`src/rtl/secuenciador_ram_alu_pkg.sv`:
```
// -----------------------------------------------------------------------------
// secuenciador_ram_alu_pkg
//   Shared definitions for the RAM -> Banco -> ALU sequencer:
//   - default data/address/opcode widths
//   - FSM state encoding (4-bit, IDLE..FIN)
//   - ALU opcode constants understood by the external ALU
// -----------------------------------------------------------------------------
package secuenciador_ram_alu_pkg;

  localparam int ANCHO_DATO_DEF = 32;
  localparam int ANCHO_DIR_DEF  = 5;
  localparam int ANCHO_OP_DEF   = 3;

  // One state per cycle of the transfer; FIN is the single-cycle done state.
  typedef enum logic [3:0] {
    IDLE    = 4'd0,
    LEE_A   = 4'd1,
    ESC_A   = 4'd2,
    LEE_B   = 4'd3,
    ESC_B   = 4'd4,
    LEE_BR  = 4'd5,
    OPERA   = 4'd6,
    ESC_RES = 4'd7,
    FIN     = 4'd8
  } estado_t;

  localparam logic [2:0] OP_AND   = 3'b000;
  localparam logic [2:0] OP_SUMA  = 3'b010;
  localparam logic [2:0] OP_RESTA = 3'b110;

endpackage

```
`src/rtl/secuenciador_ram_alu_if.sv`:
```
// -----------------------------------------------------------------------------
// secuenciador_ram_alu_if
//   Bundles every non-clock signal of the sequencer:
//   - request:   inicio, DirA, DirB, DirRes, RegA, RegB, OpSel
//   - RAM:       DirRam, DatosE, WE (out) / DatosS (in, combinational read)
//   - Banco:     DL1, DL2, DE, Dato, WE_BR (out) / op1, op2 (in, combinational)
//   - ALU:       Ope1, Ope2, AluOp (out) / Resultado (in)
//   - status:    ocupado, listo, res_out
//   master = the sequencer, slave = the environment (RAM, Banco, ALU, requester).
// -----------------------------------------------------------------------------
interface secuenciador_ram_alu_if
  import secuenciador_ram_alu_pkg::*;
#(
  parameter int ANCHO_DATO = ANCHO_DATO_DEF,
  parameter int ANCHO_DIR  = ANCHO_DIR_DEF,
  parameter int ANCHO_OP   = ANCHO_OP_DEF
);

  // request
  logic                  inicio;
  logic [ANCHO_DIR-1:0]  DirA;
  logic [ANCHO_DIR-1:0]  DirB;
  logic [ANCHO_DIR-1:0]  DirRes;
  logic [ANCHO_DIR-1:0]  RegA;
  logic [ANCHO_DIR-1:0]  RegB;
  logic [ANCHO_OP-1:0]   OpSel;
  // RAM
  logic [ANCHO_DIR-1:0]  DirRam;
  logic [ANCHO_DATO-1:0] DatosE;
  logic                  WE;
  logic [ANCHO_DATO-1:0] DatosS;
  // Banco
  logic [ANCHO_DIR-1:0]  DL1;
  logic [ANCHO_DIR-1:0]  DL2;
  logic [ANCHO_DATO-1:0] op1;
  logic [ANCHO_DATO-1:0] op2;
  logic [ANCHO_DIR-1:0]  DE;
  logic [ANCHO_DATO-1:0] Dato;
  logic                  WE_BR;
  // ALU
  logic [ANCHO_DATO-1:0] Ope1;
  logic [ANCHO_DATO-1:0] Ope2;
  logic [ANCHO_OP-1:0]   AluOp;
  logic [ANCHO_DATO-1:0] Resultado;
  // status
  logic                  ocupado;
  logic                  listo;
  logic [ANCHO_DATO-1:0] res_out;

  modport master (
    input  inicio, DirA, DirB, DirRes, RegA, RegB, OpSel,
    input  DatosS, op1, op2, Resultado,
    output DirRam, DatosE, WE,
    output DL1, DL2, DE, Dato, WE_BR,
    output Ope1, Ope2, AluOp,
    output ocupado, listo, res_out
  );

  modport slave (
    output inicio, DirA, DirB, DirRes, RegA, RegB, OpSel,
    output DatosS, op1, op2, Resultado,
    input  DirRam, DatosE, WE,
    input  DL1, DL2, DE, Dato, WE_BR,
    input  Ope1, Ope2, AluOp,
    input  ocupado, listo, res_out
  );

endinterface

```
`src/rtl/secuenciador_ram_alu.sv`:
```
// -----------------------------------------------------------------------------
// secuenciador_ram_alu
//   On one inicio pulse (sampled in IDLE) reads operand A and B from RAM,
//   stores them in the register bank, reads both back, drives the ALU and
//   writes the result to RAM. One state per cycle:
//     IDLE -> LEE_A -> ESC_A -> LEE_B -> ESC_B -> LEE_BR -> OPERA -> ESC_RES -> FIN
//   Ports:
//     clk  - single clock, rising edge
//     rst  - synchronous, active-high reset
//     bus  - secuenciador_ram_alu_if.master (request, RAM, Banco, ALU, status)
//   All outputs are either registers or decoded from the state register.
// -----------------------------------------------------------------------------
module secuenciador_ram_alu
  import secuenciador_ram_alu_pkg::*;
#(
  parameter int ANCHO_DATO = ANCHO_DATO_DEF,
  parameter int ANCHO_DIR  = ANCHO_DIR_DEF,
  parameter int ANCHO_OP   = ANCHO_OP_DEF
) (
  input  logic                   clk,
  input  logic                   rst,
  secuenciador_ram_alu_if.master bus
);

  estado_t state_q, state_d;

  // request fields latched on acceptance; inputs are ignored afterwards
  logic [ANCHO_DIR-1:0]  dir_a_q,   dir_a_d;
  logic [ANCHO_DIR-1:0]  dir_b_q,   dir_b_d;
  logic [ANCHO_DIR-1:0]  dir_res_q, dir_res_d;
  logic [ANCHO_DIR-1:0]  reg_a_q,   reg_a_d;
  logic [ANCHO_DIR-1:0]  reg_b_q,   reg_b_d;
  logic [ANCHO_OP-1:0]   op_sel_q,  op_sel_d;

  // datapath registers
  logic [ANCHO_DATO-1:0] tmp_q,  tmp_d;
  logic [ANCHO_DATO-1:0] ope1_q, ope1_d;
  logic [ANCHO_DATO-1:0] ope2_q, ope2_d;
  logic [ANCHO_DATO-1:0] res_q,  res_d;

  // ---------------------------------------------------------------------------
  // next-state and register updates
  // ---------------------------------------------------------------------------
  always_comb begin
    state_d   = state_q;
    dir_a_d   = dir_a_q;
    dir_b_d   = dir_b_q;
    dir_res_d = dir_res_q;
    reg_a_d   = reg_a_q;
    reg_b_d   = reg_b_q;
    op_sel_d  = op_sel_q;
    tmp_d     = tmp_q;
    ope1_d    = ope1_q;
    ope2_d    = ope2_q;
    res_d     = res_q;

    unique case (state_q)
      IDLE: begin
        if (bus.inicio) begin
          dir_a_d   = bus.DirA;
          dir_b_d   = bus.DirB;
          dir_res_d = bus.DirRes;
          reg_a_d   = bus.RegA;
          reg_b_d   = bus.RegB;
          op_sel_d  = bus.OpSel;
          state_d   = LEE_A;
        end
      end
      LEE_A: begin
        tmp_d   = bus.DatosS;
        state_d = ESC_A;
      end
      ESC_A:   state_d = LEE_B;
      LEE_B: begin
        tmp_d   = bus.DatosS;
        state_d = ESC_B;
      end
      ESC_B:   state_d = LEE_BR;
      LEE_BR: begin
        ope1_d  = bus.op1;
        ope2_d  = bus.op2;
        state_d = OPERA;
      end
      OPERA: begin
        res_d   = bus.Resultado;
        state_d = ESC_RES;
      end
      ESC_RES: state_d = FIN;
      FIN:     state_d = IDLE;
      default: state_d = IDLE;
    endcase
  end

  always_ff @(posedge clk) begin
    if (rst) begin
      state_q   <= IDLE;
      dir_a_q   <= '0;
      dir_b_q   <= '0;
      dir_res_q <= '0;
      reg_a_q   <= '0;
      reg_b_q   <= '0;
      op_sel_q  <= '0;
      tmp_q     <= '0;
      ope1_q    <= '0;
      ope2_q    <= '0;
      res_q     <= '0;
    end else begin
      state_q   <= state_d;
      dir_a_q   <= dir_a_d;
      dir_b_q   <= dir_b_d;
      dir_res_q <= dir_res_d;
      reg_a_q   <= reg_a_d;
      reg_b_q   <= reg_b_d;
      op_sel_q  <= op_sel_d;
      tmp_q     <= tmp_d;
      ope1_q    <= ope1_d;
      ope2_q    <= ope2_d;
      res_q     <= res_d;
    end
  end

  // ---------------------------------------------------------------------------
  // outputs decoded from the state register
  // ---------------------------------------------------------------------------
  always_comb begin
    bus.DirRam = '0;
    bus.DatosE = '0;
    bus.WE     = 1'b0;
    bus.DL1    = '0;
    bus.DL2    = '0;
    bus.DE     = '0;
    bus.Dato   = '0;
    bus.WE_BR  = 1'b0;

    unique case (state_q)
      LEE_A:   bus.DirRam = dir_a_q;
      LEE_B:   bus.DirRam = dir_b_q;
      ESC_A: begin
        bus.DE    = reg_a_q;
        bus.Dato  = tmp_q;
        bus.WE_BR = 1'b1;
      end
      ESC_B: begin
        bus.DE    = reg_b_q;
        bus.Dato  = tmp_q;
        bus.WE_BR = 1'b1;
      end
      LEE_BR: begin
        bus.DL1 = reg_a_q;
        bus.DL2 = reg_b_q;
      end
      ESC_RES: begin
        bus.DirRam = dir_res_q;
        bus.DatosE = res_q;
        bus.WE     = 1'b1;
      end
      default: ;
    endcase

    // A reset asserted in a write cycle must not let that write land on the
    // reset edge, so the enables are masked by rst.
    if (rst) begin
      bus.WE    = 1'b0;
      bus.WE_BR = 1'b0;
    end
  end

  assign bus.Ope1    = ope1_q;
  assign bus.Ope2    = ope2_q;
  assign bus.AluOp   = op_sel_q;
  assign bus.res_out = res_q;
  assign bus.ocupado = (state_q != IDLE);
  assign bus.listo   = (state_q == FIN);

endmodule
```
`src/flat_wrapper.sv`:
```
// flat-port wrapper written by rule: the top's interface ports become plain ports
module secuenciador_ram_alu_flat import secuenciador_ram_alu_pkg::*;
#(
  parameter int ANCHO_DATO = ANCHO_DATO_DEF,
  parameter int ANCHO_DIR  = ANCHO_DIR_DEF,
  parameter int ANCHO_OP   = ANCHO_OP_DEF
)
  (clk, rst, bus_inicio, bus_DirA, bus_DirB, bus_DirRes, bus_RegA, bus_RegB, bus_OpSel, bus_DatosS, bus_op1, bus_op2, bus_Resultado, bus_DirRam, bus_DatosE, bus_WE, bus_DL1, bus_DL2, bus_DE, bus_Dato, bus_WE_BR, bus_Ope1, bus_Ope2, bus_AluOp, bus_ocupado, bus_listo, bus_res_out);
  secuenciador_ram_alu_if #(.ANCHO_DATO(ANCHO_DATO), .ANCHO_DIR(ANCHO_DIR), .ANCHO_OP(ANCHO_OP)) bus_i ();
  input  logic clk;
  input  logic rst;
  input wire logic [$bits(bus_i.inicio)-1:0] bus_inicio;
  input wire logic [$bits(bus_i.DirA)-1:0] bus_DirA;
  input wire logic [$bits(bus_i.DirB)-1:0] bus_DirB;
  input wire logic [$bits(bus_i.DirRes)-1:0] bus_DirRes;
  input wire logic [$bits(bus_i.RegA)-1:0] bus_RegA;
  input wire logic [$bits(bus_i.RegB)-1:0] bus_RegB;
  input wire logic [$bits(bus_i.OpSel)-1:0] bus_OpSel;
  input wire logic [$bits(bus_i.DatosS)-1:0] bus_DatosS;
  input wire logic [$bits(bus_i.op1)-1:0] bus_op1;
  input wire logic [$bits(bus_i.op2)-1:0] bus_op2;
  input wire logic [$bits(bus_i.Resultado)-1:0] bus_Resultado;
  output wire logic [$bits(bus_i.DirRam)-1:0] bus_DirRam;
  output wire logic [$bits(bus_i.DatosE)-1:0] bus_DatosE;
  output wire logic [$bits(bus_i.WE)-1:0] bus_WE;
  output wire logic [$bits(bus_i.DL1)-1:0] bus_DL1;
  output wire logic [$bits(bus_i.DL2)-1:0] bus_DL2;
  output wire logic [$bits(bus_i.DE)-1:0] bus_DE;
  output wire logic [$bits(bus_i.Dato)-1:0] bus_Dato;
  output wire logic [$bits(bus_i.WE_BR)-1:0] bus_WE_BR;
  output wire logic [$bits(bus_i.Ope1)-1:0] bus_Ope1;
  output wire logic [$bits(bus_i.Ope2)-1:0] bus_Ope2;
  output wire logic [$bits(bus_i.AluOp)-1:0] bus_AluOp;
  output wire logic [$bits(bus_i.ocupado)-1:0] bus_ocupado;
  output wire logic [$bits(bus_i.listo)-1:0] bus_listo;
  output wire logic [$bits(bus_i.res_out)-1:0] bus_res_out;
  assign bus_i.inicio = bus_inicio;
  assign bus_i.DirA = bus_DirA;
  assign bus_i.DirB = bus_DirB;
  assign bus_i.DirRes = bus_DirRes;
  assign bus_i.RegA = bus_RegA;
  assign bus_i.RegB = bus_RegB;
  assign bus_i.OpSel = bus_OpSel;
  assign bus_i.DatosS = bus_DatosS;
  assign bus_i.op1 = bus_op1;
  assign bus_i.op2 = bus_op2;
  assign bus_i.Resultado = bus_Resultado;
  assign bus_DirRam = bus_i.DirRam;
  assign bus_DatosE = bus_i.DatosE;
  assign bus_WE = bus_i.WE;
  assign bus_DL1 = bus_i.DL1;
  assign bus_DL2 = bus_i.DL2;
  assign bus_DE = bus_i.DE;
  assign bus_Dato = bus_i.Dato;
  assign bus_WE_BR = bus_i.WE_BR;
  assign bus_Ope1 = bus_i.Ope1;
  assign bus_Ope2 = bus_i.Ope2;
  assign bus_AluOp = bus_i.AluOp;
  assign bus_ocupado = bus_i.ocupado;
  assign bus_listo = bus_i.listo;
  assign bus_res_out = bus_i.res_out;
  secuenciador_ram_alu #(.ANCHO_DATO(ANCHO_DATO), .ANCHO_DIR(ANCHO_DIR), .ANCHO_OP(ANCHO_OP)) u_core (.clk(clk), .rst(rst), .bus(bus_i));
endmodule
```
`config.mk`:
```
export PLATFORM = asap7
export DESIGN_NAME = secuenciador_ram_alu_flat
export DESIGN_NICKNAME = d
export VERILOG_FILES = /design/src/rtl/secuenciador_ram_alu_pkg.sv /design/src/rtl/secuenciador_ram_alu_if.sv /design/src/rtl/secuenciador_ram_alu.sv /design/src/flat_wrapper.sv
export SDC_FILE = /design/constraint.sdc
export NUM_CORES = 1
export LEC_CHECK = 0
export ABC_AREA = 1
export CORE_UTILIZATION = 60
export CORNER = BC
export CTS_CLUSTER_DIAMETER = 20
export CTS_CLUSTER_SIZE = 10
export DETAILED_ROUTE_END_ITERATION = 10
export DONT_BUFFER_PORTS = 1
export HOLD_SLACK_MARGIN = 15.0
export PLACE_DENSITY = 0.82
export REMOVE_ABC_BUFFERS = 1
export SYNTH_ARGS = -nofsm -noshare
export SYNTH_HDL_FRONTEND = slang
export SYNTH_SLANG_ARGS = --single-unit
```
`constraint.sdc`:
```
# times in ps, capacitances in fF
create_clock -name clk -period 468 [get_ports clk]
set_input_delay 23.4 -clock clk [delete_from_list [all_inputs] [get_ports clk]]
set_output_delay 23.4 -clock clk [all_outputs]
set_load 0.5 [all_outputs]
```
# Yosys cells after proc, flatten, opt, wreduce, memory -nomap -nowiden
# Index checks and enable logic that the tools add are counted.
[totals]
register_bits = 160
out_inout_bits = 187
wordCells = 37
[op_classes]
eq_ne = 9
muxes = 12
reduce_logical = 5
[ops]
columns = ["op", "n"]
rows = [
  ["$mux 32", 2],
  ["$pmux 4 s8", 1],
  ["$eq 4x3->1 const B", 4],
  ["$pmux 5 s3", 1],
  ["$mux 5", 2],
  ["$pmux 5 s2", 1],
  ["$eq 4x2->1 const B", 2],
  ["$eq 4x1->1 const B", 1],
  ["$eq 4x4->1 const B", 1],
  ["$logic_not 4->1", 1],
  ["$mux 1", 4],
  ["$mux 4", 1],
  ["$reduce_bool 4->1", 1],
  ["$reduce_or 2->1", 2],
  ["$ne 2x2->1 const B", 1],
  ["$reduce_and 2->1", 1],
]

# Depth between registers and ports, before layout
# Gate-level depths: netlist of the first run.
[logic_depth]
word_depth = 4
ltp_mapped = 7
ltp_nobuf = 5

# Worst setup path after synthesis of the first run
# OpenSTA, ideal clock, no wires.
[synth_timing]
path_kind = "register to output"
start = "register u_core.state_q[3]"
end = "output port bus_Dato[0]"
t_arrival_ps = 159.9
required_ps = 444.6
path_slack_ps = 284.7
stages_incl_launch_ff = 7
path_cell_list = "DFFHQNx1 AND2x2 BUFx3 NAND2x2 AND2x4 BUFx12f NOR2x1"
[synth_between]
elab_chain_cells = 3
word_cells_on_any_way = 4
cone_classes = "eq/ne (2); mux (1); reduce/logical (1)"
[synth_lines]
columns = ["element", "line_no", "text"]
rows = [
  ["start, declared", "secuenciador_ram_alu.sv:25", "estado_t state_q, state_d;"],
  ["start signal, assigned", "secuenciador_ram_alu.sv:108", "state_q <= state_d;"],
  ["$eq 4x2->1 or $eq 4x3->1 (tied branches)", "secuenciador_ram_alu.sv:135", "unique case (state_q)"],
  ["$reduce_or 2->1 (no source line) *", "-", ""],
  ["$mux 32 *", "secuenciador_ram_alu.sv:135", ""],
  ["end, declared", "flat_wrapper.sv:29", "output wire logic [$bits(bus_i.Dato)-1:0] bus_Dato;"],
]
# Mark *: on every way between the ends. The rest lies on a longest branch, timed or not.

# Final worst setup path of the first run
[layout_timing]
start = "register u_core.state_q[3]"
end = "output port bus_DL2[4]"
[layout_between]
elab_chain_cells = 2
[layout_lines]
columns = ["element", "line_no", "text"]
rows = [
  ["$eq 4x3->1", "secuenciador_ram_alu.sv:135", ""],
  ["$mux 5", "secuenciador_ram_alu.sv:135", ""],
  ["end, declared", "flat_wrapper.sv:27", "output wire logic [$bits(bus_i.DL2)-1:0] bus_DL2;"],
]
# Every way passes these cells.

==> impl_metrics.json, run 1 <==
{
  "gr-total-overflow": 0,
  "dieArea_um2": 265,
  "reg2reg_depth": 8,
  "wl_m2_um": 963,
  "syn2layout_area_growth_pct": 29.4,
  "worst-path-stages": 5,
  "slowest_stage": "NAND2x2",
  "crit_path_max_incr_delay_ps": 81,
  "seq_area_frac_synth_pct": 38.2,
  "gr-usage-all-layers_pct": 11.6,
  "yosysTopAreaCell": "DFFHQNx1",
  "cts_tree": "done",
  "synthCells": 914,
  "routabilityCongestion": 0.552,
  "postRouteAntennaNets": 0,
  "yosysMostFrequentCell": "DFFHQNx1",
  "min_period_ps": 336,
  "placement_rows": 52,
  "numCtsBuffers": 17,
  "clk_pin_slew_ps": 13,
  "min_period_over_period_pct": 71.7,
  "dr.first_iter.drc_count": 186,
  "clk_latency_ps": 62,
  "start_kind": "flip-flop",
  "grt_first_pass_wirelength_mm": 3.93,
  "dpl.hpwl_mm": 1.78,
  "wl_m4_um": 367,
  "cts_setup_buffers": 0,
  "synth_comb_area_leader": "simple AND/OR/NAND/NOR gates",
  "h-tree-depth": 4,
  "reg2reg_slack_ps": 169,
  "ys_seq_elements": 160,
  "hold_ws_ps": -35.4,
  "first_pass_iters": 3,
  "synth_simple_gate_area_share_pct": 29.8,
  "netlist_area_um2": 122,
  "crit_type": "flip-flop to output pin",
  "hold_path_class": "input port to flip-flop",
  "numClockSinks": 160,
  "m3_length_mm": 1.55,
  "viasPerCell": 6.58,
  "ir_worst_vdd_uv": 4310,
  "rr_startpoint": "u_core.state_q[3]$_SDFFE_PP0P_",
  "core_area_um2": 199,
  "synthAdderAreaFrac_pct": 0,
  "initial_core_util_pct": 61.2,
  "synth-compound-area-share_pct": 21.4,
  "antenna_cells": 0,
  "worst_slew_pin_slew_ps": 254,
  "total_power_mw": 1.43,
  "drive_above_1_share_pct": 48.2,
  "drt-total-wl_mm": 3.08,
  "critPathArrivalTime_ps": 312,
  "endpoint": "bus_DL2[4]",
  "cts_buffer_depth": 2,
  "io_pins": 346,
  "crit_chain": "INVx3 > NOR2x2 > NAND2x2 > BUFx3 > NOR2x1",
  "synth_cell_types": 22,
  "r2r-end": "u_core.bus.Ope1[22]$_SDFFE_PP0P_",
  "violations": "hold timing",
  "async_flop_share_pct": 0,
  "synth_top_area_share_pct": 38.2,
  "cp_top_family": "simple AND/OR/NAND/NOR gates",
  "synth_ff_type": "DFFHQNx1",
  "crit_path_max_fanout": 51,
  "die_h_um": 16.3,
  "min-delay-start": "bus_op1[23]",
  "drc": 0,
  "synth.avg_cell_area_um2": 0.134,
  "p_leak_nw": 93.8,
  "slew_violations": 0,
  "status": "finished with violations",
  "required_ps": 445,
  "end_kind": "output pin",
  "startpoint": "u_core.state_q[3]$_SDFFE_PP0P_",
  "fin_cells": 1435,
  "synth_area_leaders": "DFFHQNx1 38%, OAI21x1 15%, NOR2x1 9.0%",
  "max_slew_margin_pct": 20.5,
  "fin_nets": 1477,
  "grt_max_degree": 65,
  "portBuffers": 0,
  "synth_xor_area_share_pct": 0,
  "crit_buf_inv": 2,
  "maxCapViolCount": 0,
  "fmax_mhz": 2980,
  "fp.dieW_um": 16.3,
  "grt_setup_unrepaired": "false",
  "synth_common_cells": "160 x DFFHQNx1, 156 x OAI21x1, 129 x INVx1",
  "clock-root-buffer": "BUFx4",
  "grt_pass1_vias": 7967,
  "yosysWarnings": 1,
  "post_drt_wl_per_cell_um": 2.15,
  "finalCoreUtilization_pct": 79.3,
  "hold_violations": 100,
  "power-per-cell-area_mw_per_mm2": 9080,
  "setup_viol": 0,
  "finClkSkew_ps": 3.38,
  "vias": 9446,
  "dp_cells": 963
}
report_power, final:
part	internal (mW)	total [mW]	switching [mW]
sequential	0.557	0.579	0.0222
clock	0.349	0.580	0.231
combinational	0.124	0.275	0.151
routing by layer:
metal	share of wire, %	GRT usage, %
M7	0	0
M5	6.4	5.72
M2	31	24.1
M6	0	0
M3	50	22.2
M4	12	5.25
worst min path at each step:
stage / end / slack, ps / cells after the start
after global routing: u_core.bus.Ope1[14]$_SDFFE_PP0P_ / -38 / 2
after CTS: u_core.bus.res_out[13]$_SDFFE_PP0P_ / -39 / 2
after floorplan: u_core.bus.AluOp[0]$_SDFFE_PP0P_ / 18 / 1
after detailed placement: u_core.dir_b_q[3]$_SDFFE_PP0P_ / 23 / 1
after global placement: u_core.dir_b_q[3]$_SDFFE_PP0P_ / 23 / 1
final: u_core.bus.Ope1[23]$_SDFFE_PP0P_ / -35 / 2
final cells by class:
type	instances	area [um^2]
tap	104	3.03
clock buffer	24	5.50
sequential	160	46.7
fill	748	41.3
inverter	130	5.74
multi-input combinational	561	62.6
timing repair buffer	448	33.1
clock inverter	8	1.50
cell families after synthesis:
kind of cell	count (synthesis)
and+or+nand+nor	338
AOI/OAI and AO/OA	223
buffers and inverters	193
DFF	160
cell usage in the layout, fill, tap and decap left out, types with 7 or more instances in the layout:
cell / netlist / final
BUFx2: 15 / 442
DFFHQNx1: 160 / 160
OAI21x1: 156 / 156
INVx1: 129 / 128
NOR2x1: 126 / 126
AND2x2: 93 / 93
AOI21x1: 60 / 60
NOR2x2: 52 / 52
NAND3x1: 43 / 43
BUFx10: 0 / 16
NAND2x1: 9 / 9
AND2x4: 7 / 7
flip-flops by register name (all words and copies together), names as in the netlist, 4 cells and up:
register            flops
u_core.bus.res_out     32
u_core.bus.Ope2        32
u_core.dir_res_q        5
u_core.reg_b_q          5
u_core.reg_a_q          5
u_core.dir_b_q          5
u_core.bus.Ope1        32
u_core.dir_a_q          5
u_core.tmp_q           32
u_core.state_q          4
repair_timing:
action | CTS | global route
hold buffers | 200 | 240
endpoints found under the hold margin | 158 | 157
setup endpoints to repair | 0 | 0
resized for setup | 0 | 0
per-stage QoR:
stage          setup TNS, ps  setup WS, ps  area (um^2)
6_report                   0           132          158
4_1_cts                    0           137          141
3_5_place_dp               0           199          119
2_1_floorplan         -14455          -144          115
5_1_grt                    0           114          158
3_3_place_gp               0           202          119
Power figures use the tool's default switching activity.
==> run 2, diff against run 1 <==
--- a/config.mk
+++ b/config.mk
@@ -6,7 +6,7 @@
 export NUM_CORES = 1
 export LEC_CHECK = 0
 export ABC_AREA = 1
-export CORE_UTILIZATION = 60
+export CORE_UTILIZATION = 57
 export CORNER = BC
 export CTS_CLUSTER_DIAMETER = 20
 export CTS_CLUSTER_SIZE = 10
==> constraint.sdc (replaced) <==
# times in ps, capacitances in fF
create_clock -name clk -period 270 [get_ports clk]
set_input_delay 13.5 -clock clk [delete_from_list [all_inputs] [get_ports clk]]
set_output_delay 13.5 -clock clk [all_outputs]
set_load 0.5 [all_outputs]
==> run 2 against run 1 <==
Compared with the run above: the run still ends with hold timing unresolved; cell count up 3.1%; sequential share of layout area down 0.68 points; clock-buffer cell count down 6; flip-flop and latch count unchanged; global-route usage down 0.23 points; setup slack worse by 130 ps; largest cell class unchanged.
==> impl_metrics.json, run 2 (synthesis results as in run 1) <==
{
  "portBuffers": 0,
  "maxCapViolCount": 0,
  "initial_core_util_pct": 58.5,
  "cp_top_family": "simple AND/OR/NAND/NOR gates",
  "viasPerCell": 6.57,
  "min_period_ps": 267,
  "numClockSinks": 160,
  "cts_tree": "done",
  "place_area_um2": 121,
  "fin_cells": 1479,
  "placement_rows": 53,
  "drt-total-wl_mm": 3.28,
  "critPathArrivalTime_ps": 254,
  "ir_worst_vdd_uv": 6570,
  "start_kind": "flip-flop",
  "status": "finished with violations",
  "slowest_stage": "DFFHQNx1",
  "crit_chain": "INVx3 > NOR2x2 > NAND2x1 > BUFx4 > NOR2x1",
  "m3_length_mm": 1.71,
  "slew_violations": 0,
  "end_kind": "output pin",
  "vias": 9716,
  "hold_violations": 157,
  "fin_nets": 1519,
  "cts_buffer_depth": 2,
  "reg2reg_slack_ps": 26,
  "fin_area_um2": 162,
  "routabilityCongestion": 0.562,
  "clock-root-buffer": "BUFx4",
  "dpl.hpwl_mm": 1.85,
  "worst_slew_pin_slew_ps": 149,
  "finalCoreUtilization_pct": 77.6,
  "fp.dieW_um": 16.6,
  "dp_cells": 982,
  "clk_pin_slew_ps": 14,
  "p_leak_nw": 97.9,
  "dpl_worst_slack_ps": 61.6,
  "layout_commonest_cell": "BUFx2",
  "wl_m4_um": 366,
  "grt_pass1_vias": 8111,
  "wl_m2_um": 979,
  "postRouteAntennaNets": 0,
  "dieArea_um2": 277,
  "post_drt_wl_per_cell_um": 2.21,
  "required_ps": 257,
  "fmax_mhz": 3740,
  "grt_setup_unrepaired": "false",
  "crit_path_max_fanout": 34,
  "hold_ws_ps": -46.1,
  "h-tree-depth": 4,
  "grt_first_pass_wirelength_mm": 4.07,
  "io_pins": 346,
  "grt_max_degree": 48,
  "drc": 0,
  "power-per-cell-area_mw_per_mm2": 14700,
  "gr-usage-all-layers_pct": 11.4,
  "gr-total-overflow": 0,
  "finClkSkew_ps": 3.04,
  "crit_type": "flip-flop to output pin",
  "layout_common_cells": "454 x BUFx2, 160 x DFFHQNx1, 156 x OAI21x1, 127 x INVx1, 125 x NOR2x1",
  "numCtsBuffers": 17,
  "antenna_cells": 0,
  "setup_viol": 0,
  "drive_above_1_share_pct": 49.9,
  "die_h_um": 16.6,
  "max_slew_margin_pct": 53.4,
  "syn2layout_area_growth_pct": 32.5,
  "min_period_over_period_pct": 98.9,
  "first_pass_iters": 4,
  "violations": "hold timing",
  "clk_latency_ps": 62,
  "crit_buf_inv": 2,
  "core_area_um2": 209,
  "crit_path_max_incr_delay_ps": 51,
  "post-route-worst-setup-slack_ps": 2.97,
  "hold_path_class": "input port to flip-flop",
  "dr.first_iter.drc_count": 167
}
## run 2: cell count changes in the layout (fill, tap and decap cells not counted), moves of 2 or more
cell	before	now
INVx8	0	3
BUFx2	442	454
BUFx6f	5	9
BUFx3	3	25
BUFx24	4	2
## run 2: power breakdown
part | internal, mW | total, mW | switching, mW
Clock | 0.447 | 0.884 | 0.437
Sequential | 0.965 | 1.00 | 0.0401
Combinational | 0.226 | 0.495 | 0.269
Total | 1.64 | 2.38 | 0.746
## run 2: worst paths after layout
check,from,end,cells after the start
setup reg to reg,u_core.state_q[3]$_SDFFE_PP0P_,u_core.bus.Ope2[0]$_SDFFE_PP0P_,10
setup / recovery,u_core.state_q[3]$_SDFFE_PP0P_,bus_DatosE[19],5
hold / removal,bus_op1[25],u_core.bus.Ope1[25]$_SDFFE_PP0P_,2
hold reg to reg,u_core.state_q[3]$_SDFFE_PP0P_,u_core.state_q[1]$_SDFFE_PP0P_,1
## run 2: per-stage QoR
step	TNS (ps)	power, mW
floorplan	-39359	1.44
global route	0	2.43
detailed placement	0	1.34
CTS	0	2.28
global placement	0	1.34
finish	0	2.38
## run 2: routing by layer
metal	global-route usage, %	vias to the layer above	share of wire, %
M3	22.4	723	52
M2	23.5	5025	30
M6	0	0	0
M5	5.63	0	6.6
M7	0	-	0
M1	-	3727	-
M4	4.48	241	11
## run 2: area by class of cell
class / instances / area, um^2
Sequential cell: 160 / 46.7
Clock inverter: 14 / 2.70
Timing Repair Buffer: 490 / 37.1
Inverter: 130 / 5.76
Tap cell: 106 / 3.09
Clock buffer: 18 / 3.81
Fill cell: 730 / 46.8
Multi-Input combinational cell: 561 / 62.7
## run 2: what timing repair did
| item | in CTS | in global routing |
|---|---|---|
| hold buffers | 205 | 249 |
| hold endpoints to repair | 160 | 157 |
| endpoints found under the setup margin | 0 | 30 |
| setup buffers | 0 | 11 |
| gates resized for setup | 0 | 4 |
## run 2: worst reg2reg max path, stage delays in order, from the launching register on
cell      delay (ps)
DFFHQNx1          51
INVx3             13
NOR2x2            26
NAND2x2           24
BUFx6f            19
BUFx3             13
BUFx6f            23
OAI21x1           30
BUFx2             19
NOR2x2             7
BUFx2             14
==> run 3, diff against run 2 <==
--- a/config.mk
+++ b/config.mk
@@ -6,14 +6,16 @@
 export NUM_CORES = 1
 export LEC_CHECK = 0
 export ABC_AREA = 1
-export CORE_UTILIZATION = 57
+export CELL_PAD_IN_SITES_DETAIL_PLACEMENT = 1
+export CELL_PAD_IN_SITES_GLOBAL_PLACEMENT = 1
+export CORE_UTILIZATION = 44
 export CORNER = BC
 export CTS_CLUSTER_DIAMETER = 20
 export CTS_CLUSTER_SIZE = 10
 export DETAILED_ROUTE_END_ITERATION = 10
 export DONT_BUFFER_PORTS = 1
 export HOLD_SLACK_MARGIN = 15.0
-export PLACE_DENSITY = 0.82
+export PLACE_DENSITY = 0.83
 export REMOVE_ABC_BUFFERS = 1
 export SYNTH_ARGS = -nofsm -noshare
 export SYNTH_HDL_FRONTEND = slang
==> run 3 against run 2 <==
Compared with the run above: the flow still finishes with violations (hold timing); final area up 0.22%; flip-flop and latch count unchanged; largest power group unchanged; clock power increased by 8.8%; first-iteration DRC count grew 1.2%; global-route usage shrank 0.99 points; die area is 26% higher; sequential power about the same.
==> impl_metrics.json, run 3 (synthesis results as in run 1) <==
{
  "portBuffers": 0,
  "crit_type": "flip-flop to output pin",
  "viasPerCell": 6.52,
  "layout_commonest_cell": "BUFx2",
  "initial_core_util_pct": 44.6,
  "clk_latency_ps": 63,
  "dpl.hpwl_mm": 2.01,
  "max_slew_margin_pct": 50.4,
  "drc": 0,
  "critPathArrivalTime_ps": 251,
  "fin_cells": 1492,
  "dieArea_um2": 348,
  "die_h_um": 18.7,
  "drive_above_1_share_pct": 49.6,
  "hold_path_class": "input port to flip-flop",
  "start_kind": "flip-flop",
  "h-tree-depth": 4,
  "fin_nets": 1516,
  "dr.first_iter.drc_count": 169,
  "grt_max_degree": 64,
  "hold_violations": 154,
  "fmax_mhz": 3780,
  "fp.dieW_um": 18.7,
  "finalCoreUtilization_pct": 59.2,
  "power-per-cell-area_mw_per_mm2": 15200,
  "drt-total-wl_mm": 3.83,
  "reg2reg_depth": 10,
  "first_pass_iters": 3,
  "maxCapViolCount": 0,
  "reg2reg_slack_ps": 23,
  "antenna_cells": 0,
  "core_area_um2": 274,
  "fillerInstances": 2015,
  "slew_violations": 0,
  "clock-root-buffer": "BUFx4",
  "gr-total-overflow": 0,
  "hold-path-endpoint": "u_core.bus.Ope1[18]$_SDFFE_PP0P_",
  "hold_ws_ps": -36.6,
  "layout_common_cells": "455 x BUFx2, 159 x DFFHQNx1, 156 x OAI21x1, 128 x INVx1, 126 x NOR2x1",
  "min-delay-start": "bus_op1[18]",
  "worst_slew_pin_slew_ps": 159,
  "min_period_ps": 265,
  "dp_cells": 996,
  "grt_pass1_vias": 8375,
  "clk_pin_slew_ps": 16,
  "ir_worst_vdd_uv": 6450,
  "regArea_um2": 46.7,
  "cts_buffer_depth": 2,
  "postRouteAntennaNets": 0,
  "gr-usage-all-layers_pct": 10.4,
  "numCtsBuffers": 17,
  "cp_top_family": "simple AND/OR/NAND/NOR gates",
  "post_drt_wl_per_cell_um": 2.57,
  "slowest_stage": "DFFHQNx1",
  "io_pins": 346,
  "min_period_over_period_pct": 98.0,
  "routabilityCongestion": 0.554,
  "placement_rows": 61,
  "crit_path_max_incr_delay_ps": 47,
  "cts_tree": "done",
  "required_ps": 257,
  "crit_buf_inv": 1,
  "multi_input_area_um2": 62.8,
  "r2r-end": "u_core.bus.Ope2[28]$_SDFFE_PP0P_",
  "hold_path_depth": 3,
  "setup_viol": 0,
  "crit_path_max_fanout": 33,
  "syn2layout_area_growth_pct": 32.8,
  "numClockSinks": 160,
  "violations": "hold timing",
  "vias": 9731,
  "p_leak_nw": 97.7,
  "cpMostUsedCell": "NOR2x1",
  "grt_first_pass_wirelength_mm": 4.58,
  "crit_chain": "INVx1 > NOR2x1 > NAND2x2 > AND2x6 > NOR2x1",
  "finClkSkew_ps": 4.26,
  "rr_startpoint": "u_core.state_q[3]$_SDFFE_PP0P_",
  "status": "finished with violations",
  "end_kind": "output pin"
}
run 3: cell types whose count changed in the layout (fill, tap and decap cells not counted), sizes merged:
cell | before | now
BUF | 508 | 506
INV | 139 | 137
NAND2 | 14 | 15
run 3: metrics by stage:
stage | setup TNS, ps | total power [mW] | instance area (um^2) | worst slack (ps)
3_3_place_gp | 0 | 1.33 | 121 | 65.1
3_5_place_dp | 0 | 1.34 | 121 | 60.1
6_report | 0 | 2.47 | 162 | 5.49
4_1_cts | 0 | 2.36 | 143 | 2.30
5_1_grt | -57.0 | 2.52 | 162 | -6.26
2_1_floorplan | -39359 | 1.44 | 115 | -332
run 3: where the power goes:
| group | internal [mW] | switching [mW] | total [mW] |
|---|---|---|---|
| sequential | 0.965 | 0.0408 | 1.01 |
| combinational | 0.222 | 0.279 | 0.501 |
| clock | 0.516 | 0.446 | 0.962 |
run 3: worst max path at each step:
stage,slack (ps),cells after the start,end,from
6_report,5,5,bus_Dato[20],u_core.state_q[0]$_SDFFE_PP0P_
5_1_grt,-6,5,bus_Dato[20],u_core.state_q[0]$_SDFFE_PP0P_
4_1_cts,2,5,bus_Dato[25],u_core.state_q[3]$_SDFFE_PP0P_
3_5_place_dp,60,6,u_core.bus.Ope1[27]$_SDFFE_PP0P_,u_core.state_q[3]$_SDFFE_PP0P_
3_3_place_gp,65,6,u_core.bus.Ope1[27]$_SDFFE_PP0P_,u_core.state_q[3]$_SDFFE_PP0P_
2_1_floorplan,-332,3,u_core.state_q[0]$_SDFFE_PP0P_,rst
run 3: final cells by class:
type | count | share of cell area, %
Inverter | 130 | 3.54
Sequential cell | 160 | 28.8
Clock buffer | 20 | 2.76
Tap cell | 122 | 2.19
Clock inverter | 12 | 1.54
Timing Repair Buffer | 486 | 22.5
Multi-Input combinational cell | 562 | 38.7
run 3: worst register-to-register path, stage delays in order (launching register included):
cell	delay (ps)
DFFHQNx1	53
INVx3	14
NOR2x2	28
NAND2x2	30
BUFx3	20
BUFx3	13
BUFx3	28
OAI21x1	17
BUFx2	16
NOR2x1	7
BUFx2	13
run 3: layer usage:
metal | vias to the layer above | routed length (um) | GRT usage, % | share of wire (%)
M4 | 212 | 370 | 5.19 | 9.7
M7 | - | 0 | 0 | 0
M5 | 0 | 192 | 3.48 | 5.0
M2 | 5134 | 1270 | 21.7 | 33
M3 | 663 | 1990 | 20.8 | 52
M1 | 3722 | - | - | -
M6 | 0 | 0 | 0 | 0
run 3: what timing repair did:
item / 4_1_cts / 5_1_grt
setup buffers: 0 / 8
hold buffers: 206 / 249
gates resized for setup: 1 / 2
pin swaps: 0 / 3
cloned: 0 / 1
endpoints found under the setup margin: 21 / 38
endpoints found under the hold margin: 160 / 158
